<file path="config.mk">
export PLATFORM = ihp-sg13g2
export DESIGN_NAME = uart_rx_param
export DESIGN_NICKNAME = d
export VERILOG_FILES = /design/src/rtl/uart_rx_param.sv
export SDC_FILE = /design/constraint.sdc
export NUM_CORES = 1
export LEC_CHECK = 0
export ABC_AREA = 1
export BUFFER_PORTS_ARGS = -buffer_cell sg13g2_buf_2
export CORE_UTILIZATION = 35
export DETAILED_ROUTE_END_ITERATION = 16
export GPL_TIMING_DRIVEN = 0
export PLACE_DENSITY = 0.57
export RECOVER_POWER = 50
export SLEW_MARGIN = 15
export SYNTH_ARGS = -nofsm -noshare
export SYNTH_HDL_FRONTEND = slang
export SYNTH_SLANG_ARGS = --single-unit
</file>
<file path="constraint.sdc">
create_clock -name clk -period 1.24 [get_ports clk]
set_clock_uncertainty 0.1 [all_clocks]
set_input_delay 0.062 -clock clk [delete_from_list [all_inputs] [get_ports clk]]
set_output_delay 0.062 -clock clk [all_outputs]
set_load 0.01 [all_outputs]
</file>
<file path="src/rtl/uart_rx_param.sv">
// uart_rx_param: parametrised UART receiver, midpoint sampling, valid/ready hold.
// Define UART_RX_SYNC_EN to add a 2-flop synchroniser on rx_in.
module uart_rx_param #(
  parameter int CLKS_PER_BIT = 26,
  parameter int DATA_BITS    = 8,
  parameter int PARITY_MODE  = 0,
  parameter int STOP_BITS    = 1
) (
  input  logic                 clk,
  input  logic                 rst_n,
  input  logic                 rx_in,
  output logic [DATA_BITS-1:0] rx_data,
  output logic                 rx_valid,
  input  logic                 rx_ready,
  output logic                 parity_err,
  output logic                 frame_err,
  output logic                 overrun,
  output logic                 rx_busy
);

  localparam int CW = $clog2(CLKS_PER_BIT);
  localparam int H  = (CLKS_PER_BIT - 1) / 2;

  // START begins one cycle after the falling edge is seen, hence H-1
  localparam logic [CW-1:0] H_M1 = CW'(H - 1);
  localparam logic [CW-1:0] LAST = CW'(CLKS_PER_BIT - 1);
  localparam logic [3:0]    DB_LAST = 4'(DATA_BITS - 1);
  localparam logic [3:0]    SB_LAST = 4'(STOP_BITS - 1);

  localparam logic [2:0] IDLE      = 3'd0;
  localparam logic [2:0] START     = 3'd1;
  localparam logic [2:0] DATA      = 3'd2;
  localparam logic [2:0] PARITY    = 3'd3;
  localparam logic [2:0] STOP      = 3'd4;
  localparam logic [2:0] WAIT_HIGH = 3'd5;

  logic rx;

`ifdef UART_RX_SYNC_EN
  logic [1:0] sync;

  always_ff @(posedge clk) begin
    if (!rst_n) sync <= 2'b11;
    else        sync <= {sync[0], rx_in};
  end

  assign rx = sync[1];
`else
  assign rx = rx_in;
`endif

  logic [2:0]           state;
  logic [CW-1:0]        cnt;
  logic [3:0]           bitn;
  logic [DATA_BITS-1:0] shreg;
  logic                 par_bit;
  logic                 ferr_acc;
  logic                 commit;
  logic [DATA_BITS-1:0] c_data;
  logic                 c_perr;
  logic                 c_ferr;
  logic                 tick;
  logic                 perr;
  logic                 stop_bad;

  assign tick     = (cnt == LAST);
  assign stop_bad = ferr_acc | ~rx;
  assign rx_busy  = (state != IDLE);

  always_comb begin
    perr = 1'b0;
    if (PARITY_MODE == 1)      perr = ~(^shreg ^ par_bit);
    else if (PARITY_MODE == 2) perr = ^shreg ^ par_bit;
  end

  always_ff @(posedge clk) begin
    if (!rst_n) begin
      state    <= IDLE;
      cnt      <= '0;
      bitn     <= '0;
      shreg    <= '0;
      par_bit  <= 1'b0;
      ferr_acc <= 1'b0;
      commit   <= 1'b0;
      c_data   <= '0;
      c_perr   <= 1'b0;
      c_ferr   <= 1'b0;
    end else begin
      commit <= 1'b0;
      cnt    <= cnt + CW'(1);
      unique case (state)
        IDLE: begin
          cnt <= '0;
          if (!rx) state <= START;
        end
        START: begin
          if (cnt == H_M1) begin
            cnt   <= '0;
            state <= rx ? IDLE : DATA;
          end
        end
        DATA: begin
          if (tick) begin
            cnt   <= '0;
            shreg <= {rx, shreg[DATA_BITS-1:1]};
            bitn  <= bitn + 4'd1;
            if (bitn == DB_LAST) begin
              bitn     <= '0;
              ferr_acc <= 1'b0;
              state    <= (PARITY_MODE != 0) ? PARITY : STOP;
            end
          end
        end
        PARITY: begin
          if (tick) begin
            cnt     <= '0;
            par_bit <= rx;
            state   <= STOP;
          end
        end
        STOP: begin
          if (tick) begin
            cnt      <= '0;
            bitn     <= bitn + 4'd1;
            ferr_acc <= stop_bad;
            if (bitn == SB_LAST) begin
              bitn   <= '0;
              commit <= 1'b1;
              c_data <= shreg;
              c_perr <= perr;
              c_ferr <= stop_bad;
              state  <= stop_bad ? WAIT_HIGH : IDLE;
            end
          end
        end
        WAIT_HIGH: begin
          cnt <= '0;
          if (rx) state <= IDLE;
        end
        default: state <= IDLE;
      endcase
    end
  end

  always_ff @(posedge clk) begin
    if (!rst_n) begin
      rx_valid   <= 1'b0;
      rx_data    <= '0;
      parity_err <= 1'b0;
      frame_err  <= 1'b0;
      overrun    <= 1'b0;
    end else begin
      overrun <= 1'b0;
      if (commit) begin
        if (!rx_valid || rx_ready) begin
          rx_valid   <= 1'b1;
          rx_data    <= c_data;
          parity_err <= c_perr;
          frame_err  <= c_ferr;
        end else begin
          overrun <= 1'b1;
        end
      end else if (rx_valid && rx_ready) begin
        rx_valid   <= 1'b0;
        parity_err <= 1'b0;
        frame_err  <= 1'b0;
      end
    end
  end

endmodule

</file>
# Yosys cells after proc, flatten, opt, wreduce, memory -nomap -nowiden
# Index checks and enable logic that the tools add are counted.
[word_totals] inputBits=4 ff_bits=43 output_inout_bits=13
[classes] n_bitwise=2 muxes=32 eq_ne=17 reduce_logical=19 addsub=2
[op_table] operator="$mux W3" count=9
[op_table] operator="$pmux W3 S6" count=1
[op_table] operator="$mux W4" count=4
[op_table] operator="$ne A2 B2 Y1 const B" count=8
[op_table] operator="$pmux W5 S3" count=1
[op_table] operator="$mux W1" count=12
[op_table] operator="$mux W5" count=2
[op_table] operator="$reduce_and A3 Y1" count=3
[op_table] operator="$pmux W4 S2" count=1
[op_table] operator="$reduce_and A2 Y1" count=4
[op_table] operator="$reduce_and A8 Y1" count=1
[op_table] operator="$eq A3 B2 Y1 const B" count=2
[op_table] operator="$eq A3 B3 Y1 const B" count=2
[op_table] operator="$add A5 B1 Y5 const B" count=1
[op_table] operator="$eq A5 B4 Y1 const B" count=1
[op_table] operator="$eq A5 B5 Y1 const B" count=1
[op_table] operator="$add A4 B1 Y4 const B" count=1
[op_table] operator="$eq A4 B3 Y1 const B" count=1
[op_table] operator="$logic_not A4 Y1" count=1
[op_table] operator="$reduce_and A4 Y1" count=1
[op_table] operator="$reduce_bool A2 Y1" count=2
[op_table] operator="$eq A3 B1 Y1 const B" count=1
[op_table] operator="$logic_not A3 Y1" count=1
[op_table] operator="$reduce_bool A3 Y1" count=1
[op_table] operator="other kinds (10)" count=10

# Depth between registers and ports, before layout
# Gate-level depths: netlist (run 1).
[logic_depth] ltp_word=6 ltp_mapped=9

# Least setup slack after synthesis (run 1)
# OpenSTA, ideal clock, no wires.
[synth_path] kind="flip-flop to flip-flop" from="register cnt[3]" to="register state[0]" slack_ns=0.215 stages_incl_launch_ff=9 period_less_slack_ns=1.025 required_time_ns=1.019 arrival_time_ns=0.804 path_cell_list="dfrbpq_1 inv_4 nor2_2 nor2b_2 nor2_2 nor2_1 nand2_2 nand2b_1 nor2b_1"
[synth_via] elab_chain_cells=3 word_cells_on_any_way=7
[synth_rtl] element="start, declared" line_no="53" text="logic [CW-1:0] cnt;"
[synth_rtl] element="start signal, assigned" line_no="90" text="cnt <= cnt + CW'(1);"
[synth_rtl] element="$eq A5 B4 Y1 or $eq A5 B5 Y1 (tied branches)" line_no="97, 66"
[synth_rtl] element="$ne A2 B2 Y1 (no line)"
[synth_rtl] element="$reduce_and A8 Y1 (no line) (*)"
[synth_rtl] element="end signal, assigned" line_no="99" text="state <= rx ? IDLE : DATA;"
[synth_rtl] element="end signal, assigned" line_no="110" text="state <= (PARITY_MODE != 0) ? PARITY : STOP;"
[synth_rtl] element="end signal, assigned" line_no="132" text="state <= stop_bad ? WAIT_HIGH : IDLE;"
[synth_rtl] element="end, declared" line_no="52" text="logic [2:0] state;"
# Every way passes the cells marked *; elsewhere a longest branch is shown, timed or not.
# A chain may end at the register's enable or synchronous reset.

# Worst setup path in the final report (run 1)
[layout_path] from="register cnt[3]" to="register shreg[6]"
[layout_via] elab_chain_cells=2
[layout_rtl] element="$eq A5 B5 Y1" line_no="66" text="assign tick = (cnt == LAST);"
[layout_rtl] element="$reduce_and A2 Y1 (no line)"
[layout_rtl] element="end signal, assigned" line_no="105" text="shreg <= {rx, shreg[DATA_BITS-1:1]};"
[layout_rtl] element="end, declared" line_no="55" text="logic [DATA_BITS-1:0] shreg;"
# No other way between the ends.

==> results.md, run 1 <==
- Status: finished, final reports clean
- Initial core utilization: 0.362
- Die Ht: 136 um
- Syn Std Cell Area: 3570 um^2
- Layout cell share with drive strength beyond 1: 0.131
- Metal4 WL: 72 um
- Tap Cells: 0
- Final setup vio count: 0
- Final Net Count: 312
- Avg Cell Area, Syn: 15.9 um^2
- Metal3 wire length: 2410 um
- Wire per inst: 17.1 um
- Routability cong.: 0.454
- Reg power frac: 0.647
- Synth-to-layout area growth: 21.7%
- MaxCap Viol Count: 0
- Yosys synthesis warning count: 1
- Clk sink count: 42
- Worst Setup EP: shreg[6]$_SDFFE_PN0P_
- Final worst path period need: 1.15 ns
- NetSw: 0.000645 W
- Switching Share: 0.213
- Slew Limit Fails: 0
- Post-detail-place hpwl: 4100 um
- Post-Place Setup Slack: -0.0840 ns
- Total track usage: 0.0436
- Final worst path period share: 0.927
- Area of the die: 18500 um^2
- Critical path capture point type: flop
- Cts bufs inserted: 9
- Filler instances: 647
- I/O pin total: 17
- CP Data Required Time: 1.25 ns
- CTS tree: built
- Startpoint types: flop
- CTS max path bufs: 2
- Worst-path fanout max: 8
- Clk root buf: buf_4
- Arrival @ worst endpoint: 1.16 ns
- CP peak stage delay: 0.21 ns
- Mux contribution to synthesized area: 0
- Seq/Total Area, Yosys: 0.577
- Clock power share: 0.198
- Final ANT Viol Nets: 0
- Logic pwr share: 0.155
- Reg clk slew, reported paths: 0.05 ns
- R2R Setup Slk: 0.09 ns
- FF-to-FF End: shreg[6]$_SDFFE_PN0P_
- Synth Flop Type: dfrbpq_1
- Post-Route Utilization: 0.440
- CP startpoint: cnt[3]$_SDFF_PN0_
- Fin area: 4340 um^2
- CP cell instances: inv_4 > nor2_2 > nor2b_2 > nand2_2 > buf_4 > inv_2 > o21ai_1 > a21oi_1
- # diodes: 0
- Critical path class: flop to flop
- Hold Path Class: input pin to flop
- Post-Route WL: 5350 um
- Setup TNS: 0 ns
- FP Rows: 26
- Die W: 136 um
- Post-synthesis simple-gate area fraction: 0.197
- RSZ-0062 raised after global routing: no
- Worst-case reg-to-reg path depth: 8
- Wire length on Metal2: 2860 um
- Buffers & Inverters on Critical Path: 3
- Core Area: 9860 um^2
- Largest family of logic cells by synthesized area: simple AND/OR/NAND/NOR gates
- Placed Area: 4050 um^2
- Worst r2r src: cnt[3]$_SDFF_PN0_
- Final Worst Setup Slack: 0.0903 ns
- Cell count along the critical path: 8
- Slowest-stage cell, CP: dfrbpq_1
- Max Fclk: 870 MHz
- Post-synthesis compound-gate area fraction: 0.151
- Internal power: 0.00239 W
- DR DRC count: 0
- Max-fanout violation count: 0
- PD cells: 699 nW/um^2
- TritonRoute pass-1 iters: 4
- Tightest Pin Transition: 0.227 ns
- Worst slew margin: 0.910
- Largest net degree at the start of global routing: 9
- Antenna violations before repair: 0
- Starting DRT DRC Count: 72
- H-tree depth: 3
- Port Buf Inserts: 15
- Max VDD drop: 3.57 mV
- Xor and xnor area share after synthesis: 0.00407
- Via-to-Cell Ratio: 4.92
- Via count: 1536
- Synth Register Bits: 42
- Hold Violations, Final: 0
- First-pass GRT wire length: 8840 um
- Clock Latency Late Sink: 0.23 ns
- Yosys cell types: 24
- Cells after Synth: 224
- Delay-heaviest family, CP: simple AND/OR/NAND/NOR gates
- P_leak: 352 nW
- Total global routing overflow: 0
- Number of global-route vias before repair: 1525
-- kinds of logic (layout without fill, tap and decap cells) --
kind of cell	count (synthesis)	in the layout
other	2	43
and+or+nand+nor	82	82
xor gates and xnor gates	1	1
DFF	42	42
buffers and inverters	38	85
AOI/OAI and AO/OA	59	59
-- routing by layer --
layer,global-route usage,part of all wire
Metal2,0.109,0.54
Metal3,0.0694,0.45
Metal4,0,0.013
Metal5,0,0
-- state kept, by name, indices dropped and copies added, names as in the netlist --
| name | count |
|---|---|
| state | 3 |
| ferr_acc | 1 |
| c_ferr | 1 |
| rx_data | 8 |
| shreg | 8 |
| rx_valid | 1 |
| c_data | 8 |
| overrun | 1 |
| bitn | 4 |
| frame_err | 1 |
| cnt | 5 |
| commit | 1 |
-- synth_stat cells (2+ instances only) --
| cell | number | share of area |
|---|---|---|
| a21oi_1 | 32 | 0.081 |
| buf_1 | 5 | 0.010 |
| dfrbpq_1 | 42 | 0.58 |
| inv_1 | 27 | 0.041 |
| inv_2 | 3 | 0.0061 |
| nand2_1 | 24 | 0.049 |
| nand2_2 | 5 | 0.015 |
| nand2b_1 | 2 | 0.0051 |
| nand3_1 | 7 | 0.018 |
| nand3b_1 | 2 | 0.0071 |
| nor2_1 | 19 | 0.039 |
| nor2_2 | 4 | 0.012 |
| nor2b_1 | 5 | 0.013 |
| nor2b_2 | 2 | 0.0071 |
| nor3_1 | 9 | 0.023 |
| nor4_1 | 3 | 0.0092 |
| o21ai_1 | 26 | 0.066 |
-- tightest hold or removal path: stages --
cell	delay [ns]
buf_1	0.07
buf_1	0.11
o21ai_1	0.05
a21oi_1	0.03
-- placed cells by master (no fill, tap or decap) --
| master | synthesis | routed |
|---|---|---|
| nor3_1 | 9 | 9 |
| nor2b_2 | 2 | 3 |
| nand2_2 | 5 | 7 |
| a21oi_1 | 32 | 31 |
| nor2b_1 | 5 | 4 |
| tielo | 1 | 1 |
| nor4_1 | 3 | 3 |
| inv_2 | 3 | 3 |
| buf_4 | 1 | 12 |
| o21ai_1 | 26 | 26 |
| dfrbpq_2 | 0 | 4 |
| dlygate4sd3_1 | 0 | 3 |
| buf_2 | 1 | 3 |
| nand2_1 | 24 | 22 |
| xnor2_1 | 1 | 1 |
| inv_1 | 27 | 33 |
| tiehi | 1 | 42 |
| nand3b_1 | 2 | 2 |
| nand2b_1 | 2 | 2 |
| nand3_1 | 7 | 7 |
| nor2_1 | 19 | 16 |
| buf_1 | 5 | 30 |
| a22oi_1 | 1 | 1 |
| dfrbpq_1 | 42 | 38 |
| nor2_2 | 4 | 7 |
| a21oi_2 | 0 | 1 |
| inv_4 | 1 | 1 |
-- metrics by stage --
stage               instances  hold WS [ns]  power [W]
floorplan                 265        0.0890    0.00232
global placement          280         0.183    0.00243
detailed placement        287         0.184    0.00243
CTS                       305       0.00678    0.00305
global route              312        0.0237    0.00318
finish                    312        0.0215    0.00303
-- what timing repair did --
action,in CTS,in global routing
pin swaps,1,3
endpoints found under the setup margin,7,17
hold buffers,2,1
resized for setup,3,13
setup buffers,1,6
endpoints found under the hold margin,2,1
-- final cells by class --
type	count	area, um^2	share of cell area
buffer	7	59.9	0.0138
clock buffer	9	131	0.0301
clock inverter	6	32.7	0.00753
inverter	31	180	0.0414
multi-input combinational	142	1280	0.295
sequential	42	2060	0.476
tie	43	312	0.0719
timing repair buffer	32	278	0.0640
-- how the worst min path moves through the flow --
stage | cells past startpoint | slack [ns] | end | from
after global placement | 2 | 0.18 | c_data[2]$_SDFFE_PN0P_ | c_data[2]$_SDFFE_PN0P_
after floorplan | 2 | 0.09 | cnt[1]$_SDFF_PN0_ | rst_n
after CTS | 4 | 0.007 | overrun$_SDFF_PN0_ | rx_ready
after detailed placement | 2 | 0.18 | rx_data[0]$_SDFFE_PN0P_ | c_data[0]$_SDFFE_PN0P_
after global routing | 4 | 0.02 | c_data[3]$_SDFFE_PN0P_ | rst_n
final | 4 | 0.02 | c_data[3]$_SDFFE_PN0P_ | rst_n
-- power by group through the flow --
stage               Sequential (W)  Clock (W)  Combinational [W]
CTS                        0.00196   0.000632           0.000464
global route               0.00197   0.000685           0.000534
finish                     0.00196   0.000601           0.000471
global placement           0.00198          0           0.000450
detailed placement         0.00198          0           0.000455
floorplan                  0.00197          0           0.000359
Note: power is estimated with default switching activity, not from simulation.
==> run 2: changes to the inputs <==
--- a/config.mk
+++ b/config.mk
@@ -5,12 +5,11 @@
 export SDC_FILE = /design/constraint.sdc
 export NUM_CORES = 1
 export LEC_CHECK = 0
-export ABC_AREA = 1
 export BUFFER_PORTS_ARGS = -buffer_cell sg13g2_buf_2
 export CORE_UTILIZATION = 35
 export DETAILED_ROUTE_END_ITERATION = 16
 export GPL_TIMING_DRIVEN = 0
-export PLACE_DENSITY = 0.57
+export PLACE_DENSITY = 0.56
 export RECOVER_POWER = 50
 export SLEW_MARGIN = 15
 export SYNTH_ARGS = -nofsm -noshare
==> run 2 against run 1 <==
  * The run now ends with setup timing unresolved
  * Area after synthesis is 6.7% higher
  * Sequential power is 6% lower
  * Critical endpoint is now cnt[1]$_SDFF_PN0_
  * Register-to-register slack worse by 0.11 ns
  * Global-route usage is 0.27 points higher
  * Critical path depth stayed put
  * Combinational power is 79% lower
  * Via count is 11% higher
  * Non-clock buffer count is 18 higher
  * Utilization is 2.2 points higher
  * Clock power hardly changed
  * Largest power group unchanged
==> results.md, run 2 <==
- Critical path class: flop to flop
- Post-detail-place hpwl: 4240 um
- Cts bufs inserted: 9
- Final Net Count: 328
- Total power: 0.00254 W
- H-tree depth: 3
- Synth top area share: 0.541
- Clk root buf: buf_4
- Total track usage: 0.0463
- Regs by FF count: c_data x8, rx_data x8, shreg x8
- Cell taking the most area after synthesis: dfrbpq_1
- TritonRoute pass-1 iters: 4
- Critical path capture point type: flop
- Reg clk slew, reported paths: 0.04 ns
- Die Ht: 139 um
- Post-Route WL: 6140 um
- Avg Cell Area, Syn: 16.8 um^2
- Yosys synthesis warning count: 1
- Final ANT Viol Nets: 0
- I/O pin total: 17
- Highest-count cells in the layout ignoring fill and taps: tiehi, dfrbpq_1, buf_1
- Post-Route Utilization: 0.462
- Worst r2r src: cnt[4]$_SDFF_PN0_
- DR DRC count: 0
- Max VDD drop: 9.35 mV
- MaxCap Viol Count: 0
- CTS tree: built
- Area of the die: 19400 um^2
- Seq/Total Area, Yosys: 0.541
- Layout cell share with drive strength beyond 1: 0.201
- Failing checks: setup timing
- RSZ-0062 raised after global routing: yes
- Number of global-route vias before repair: 1752
- Hold Startpoint: rx_data[2]$_SDFFE_PN0P_
- Via count: 1711
- Top cells by count, synth: dfrbpq_1, nand2_1, a21oi_1, nand2b_1, nor2_1
- Antenna violations before repair: 0
- Most common cell after layout, fill and taps aside: tiehi
- Initial core utilization: 0.359
- Synth Register Bits: 42
- FF+latch area: 2070 um^2
- Final Worst Setup Slack: -0.0177 ns
- Clk sink count: 42
- Arrival @ worst endpoint: 1.27 ns
- Startpoint types: flop
- Filler instances: 660
- Status: finished with violations
- Starting DRT DRC Count: 54
- Top-count cell post-synth: dfrbpq_1
- Die W: 139 um
- FP Rows: 27
- Max Fclk: 795 MHz
- # diodes: 0
- FF-to-FF End: cnt[1]$_SDFF_PN0_
- CP Data Required Time: 1.26 ns
- Final setup vio count: 4
- Syn Std Cell Area: 3800 um^2
- Max-fanout violation count: 0
- CTS max path bufs: 2
- Clock Latency Late Sink: 0.23 ns
- Tap Cells: 0
- Cells after DPL: 292
- P_leak: 372 nW
- Cells after Synth: 227
- First-pass GRT wire length: 10100 um
- Worst-path fanout max: 4
- Yosys cell types: 33
- Hold endpoint: rx_data[2]$_SDFFE_PN0P_
- Slew Limit Fails: 0
- Total global routing overflow: 0
- Wire per inst: 18.7 um
- Post-Layout Cell Count: 328
- Routability cong.: 0.446
- Worst slew margin: 0.922
- Largest net degree at the start of global routing: 9
- Via-to-Cell Ratio: 5.22
- Tightest Pin Transition: 0.196 ns
- Final hold slack: 0.195 ns
- Synth Flop Type: dfrbpq_1
- Hold Path Class: flop to flop
- Core Area: 10600 um^2
- Multi-input gate area: 1680 um^2
- Worst-case reg-to-reg path depth: 8
- Final worst path period need: 1.26 ns
- Hold Path Stages: 2
- Setup TNS: -0.0443 ns
- R2R Setup Slk: -0.02 ns
- Port Buf Inserts: 14
- Ranking of synthesized cells by area: dfrbpq_1, nand2_1, a21oi_1
- Synth-to-layout area growth: 28.5%
- Hold Violations, Final: 0
- PD cells: 519 nW/um^2
- Final worst path period share: 1.01
==> run 2: cell type report <==
class                   count  area share
clock inverters             6     0.00668
plain buffers              11      0.0264
flip-flops and latches     42       0.423
inverters                   5     0.00594
multi-input cells         166       0.345
clock buffers               9      0.0267
repair buffers             46       0.103
tie cells                  43      0.0639
==> run 2: worst max-delay path, cell delays in order (launching register included) <==
cell and delay (ns):
dfrbpq_2 0.21, nand3b_1 0.11, buf_2 0.10, nor2_2 0.08
buf_1 0.13, o21ai_1 0.09, a22oi_1 0.13, a21o_1 0.15
nor2_1 0.04
==> run 2: layer usage <==
layer / share of wire / routed length (um) / vias up / global-route usage
Metal2: 0.53 / 3250 / 738 / 0.116
Metal3: 0.46 / 2810 / 25 / 0.0745
Metal1: - / - / 948 / -
Metal5: 0 / 0 / - / 0
Metal4: 0.012 / 76 / 0 / 0
==> run 2: worst max path at each step <==
stage                                     start                     end  slack, ns
after global routing          cnt[1]$_SDFF_PN0_  c_data[3]$_SDFFE_PN0P_       -0.1
after global placement        cnt[0]$_SDFF_PN0_   shreg[5]$_SDFFE_PN0P_      -0.11
after floorplan               cnt[0]$_SDFF_PN0_    bitn[2]$_SDFFE_PN0P_       0.07
after CTS                     cnt[1]$_SDFF_PN0_   state[0]$_SDFFE_PN0P_     0.0007
after detailed placement  state[1]$_SDFFE_PN0P_  c_data[3]$_SDFFE_PN0P_      -0.29
final                         cnt[4]$_SDFF_PN0_       cnt[1]$_SDFF_PN0_      -0.02
==> run 2: cell families after synthesis <==
family                 after synthesis  share of synthesized area
multiplexers                         8                     0.0382
AO/OA/AOI/OAI                       36                     0.0901
other                                2                    0.00382
flip-flops                          42                      0.541
XOR/XNOR                             5                     0.0191
AND/OR/NAND/NOR                    117                      0.267
buffers and inverters               17                     0.0410
==> run 2: repair_timing <==
action | in CTS | in global routing
resized for setup | 17 | 36
setup buffers | 15 | 6
hold buffers | 3 | 0
endpoints found under the hold margin | 3 | 0
setup endpoints to repair | 21 | 37
pin swaps | 2 | 17
==> run 2: power breakdown <==
group | total [W] | internal (W) | switching [W]
combinational | 0.0000969 | 0.0000343 | 0.0000625
clock | 0.000600 | 0.000281 | 0.000318
sequential | 0.00184 | 0.00183 | 0.00000487
==> run 2: metrics by stage <==
stage          worst slack, ns  instance area, um^2
2_1_floorplan           0.0659                 4100
3_3_place_gp            -0.107                 4230
3_5_place_dp            -0.290                 4300
4_1_cts               0.000654                 4680
5_1_grt                -0.0996                 4890
6_report               -0.0177                 4890
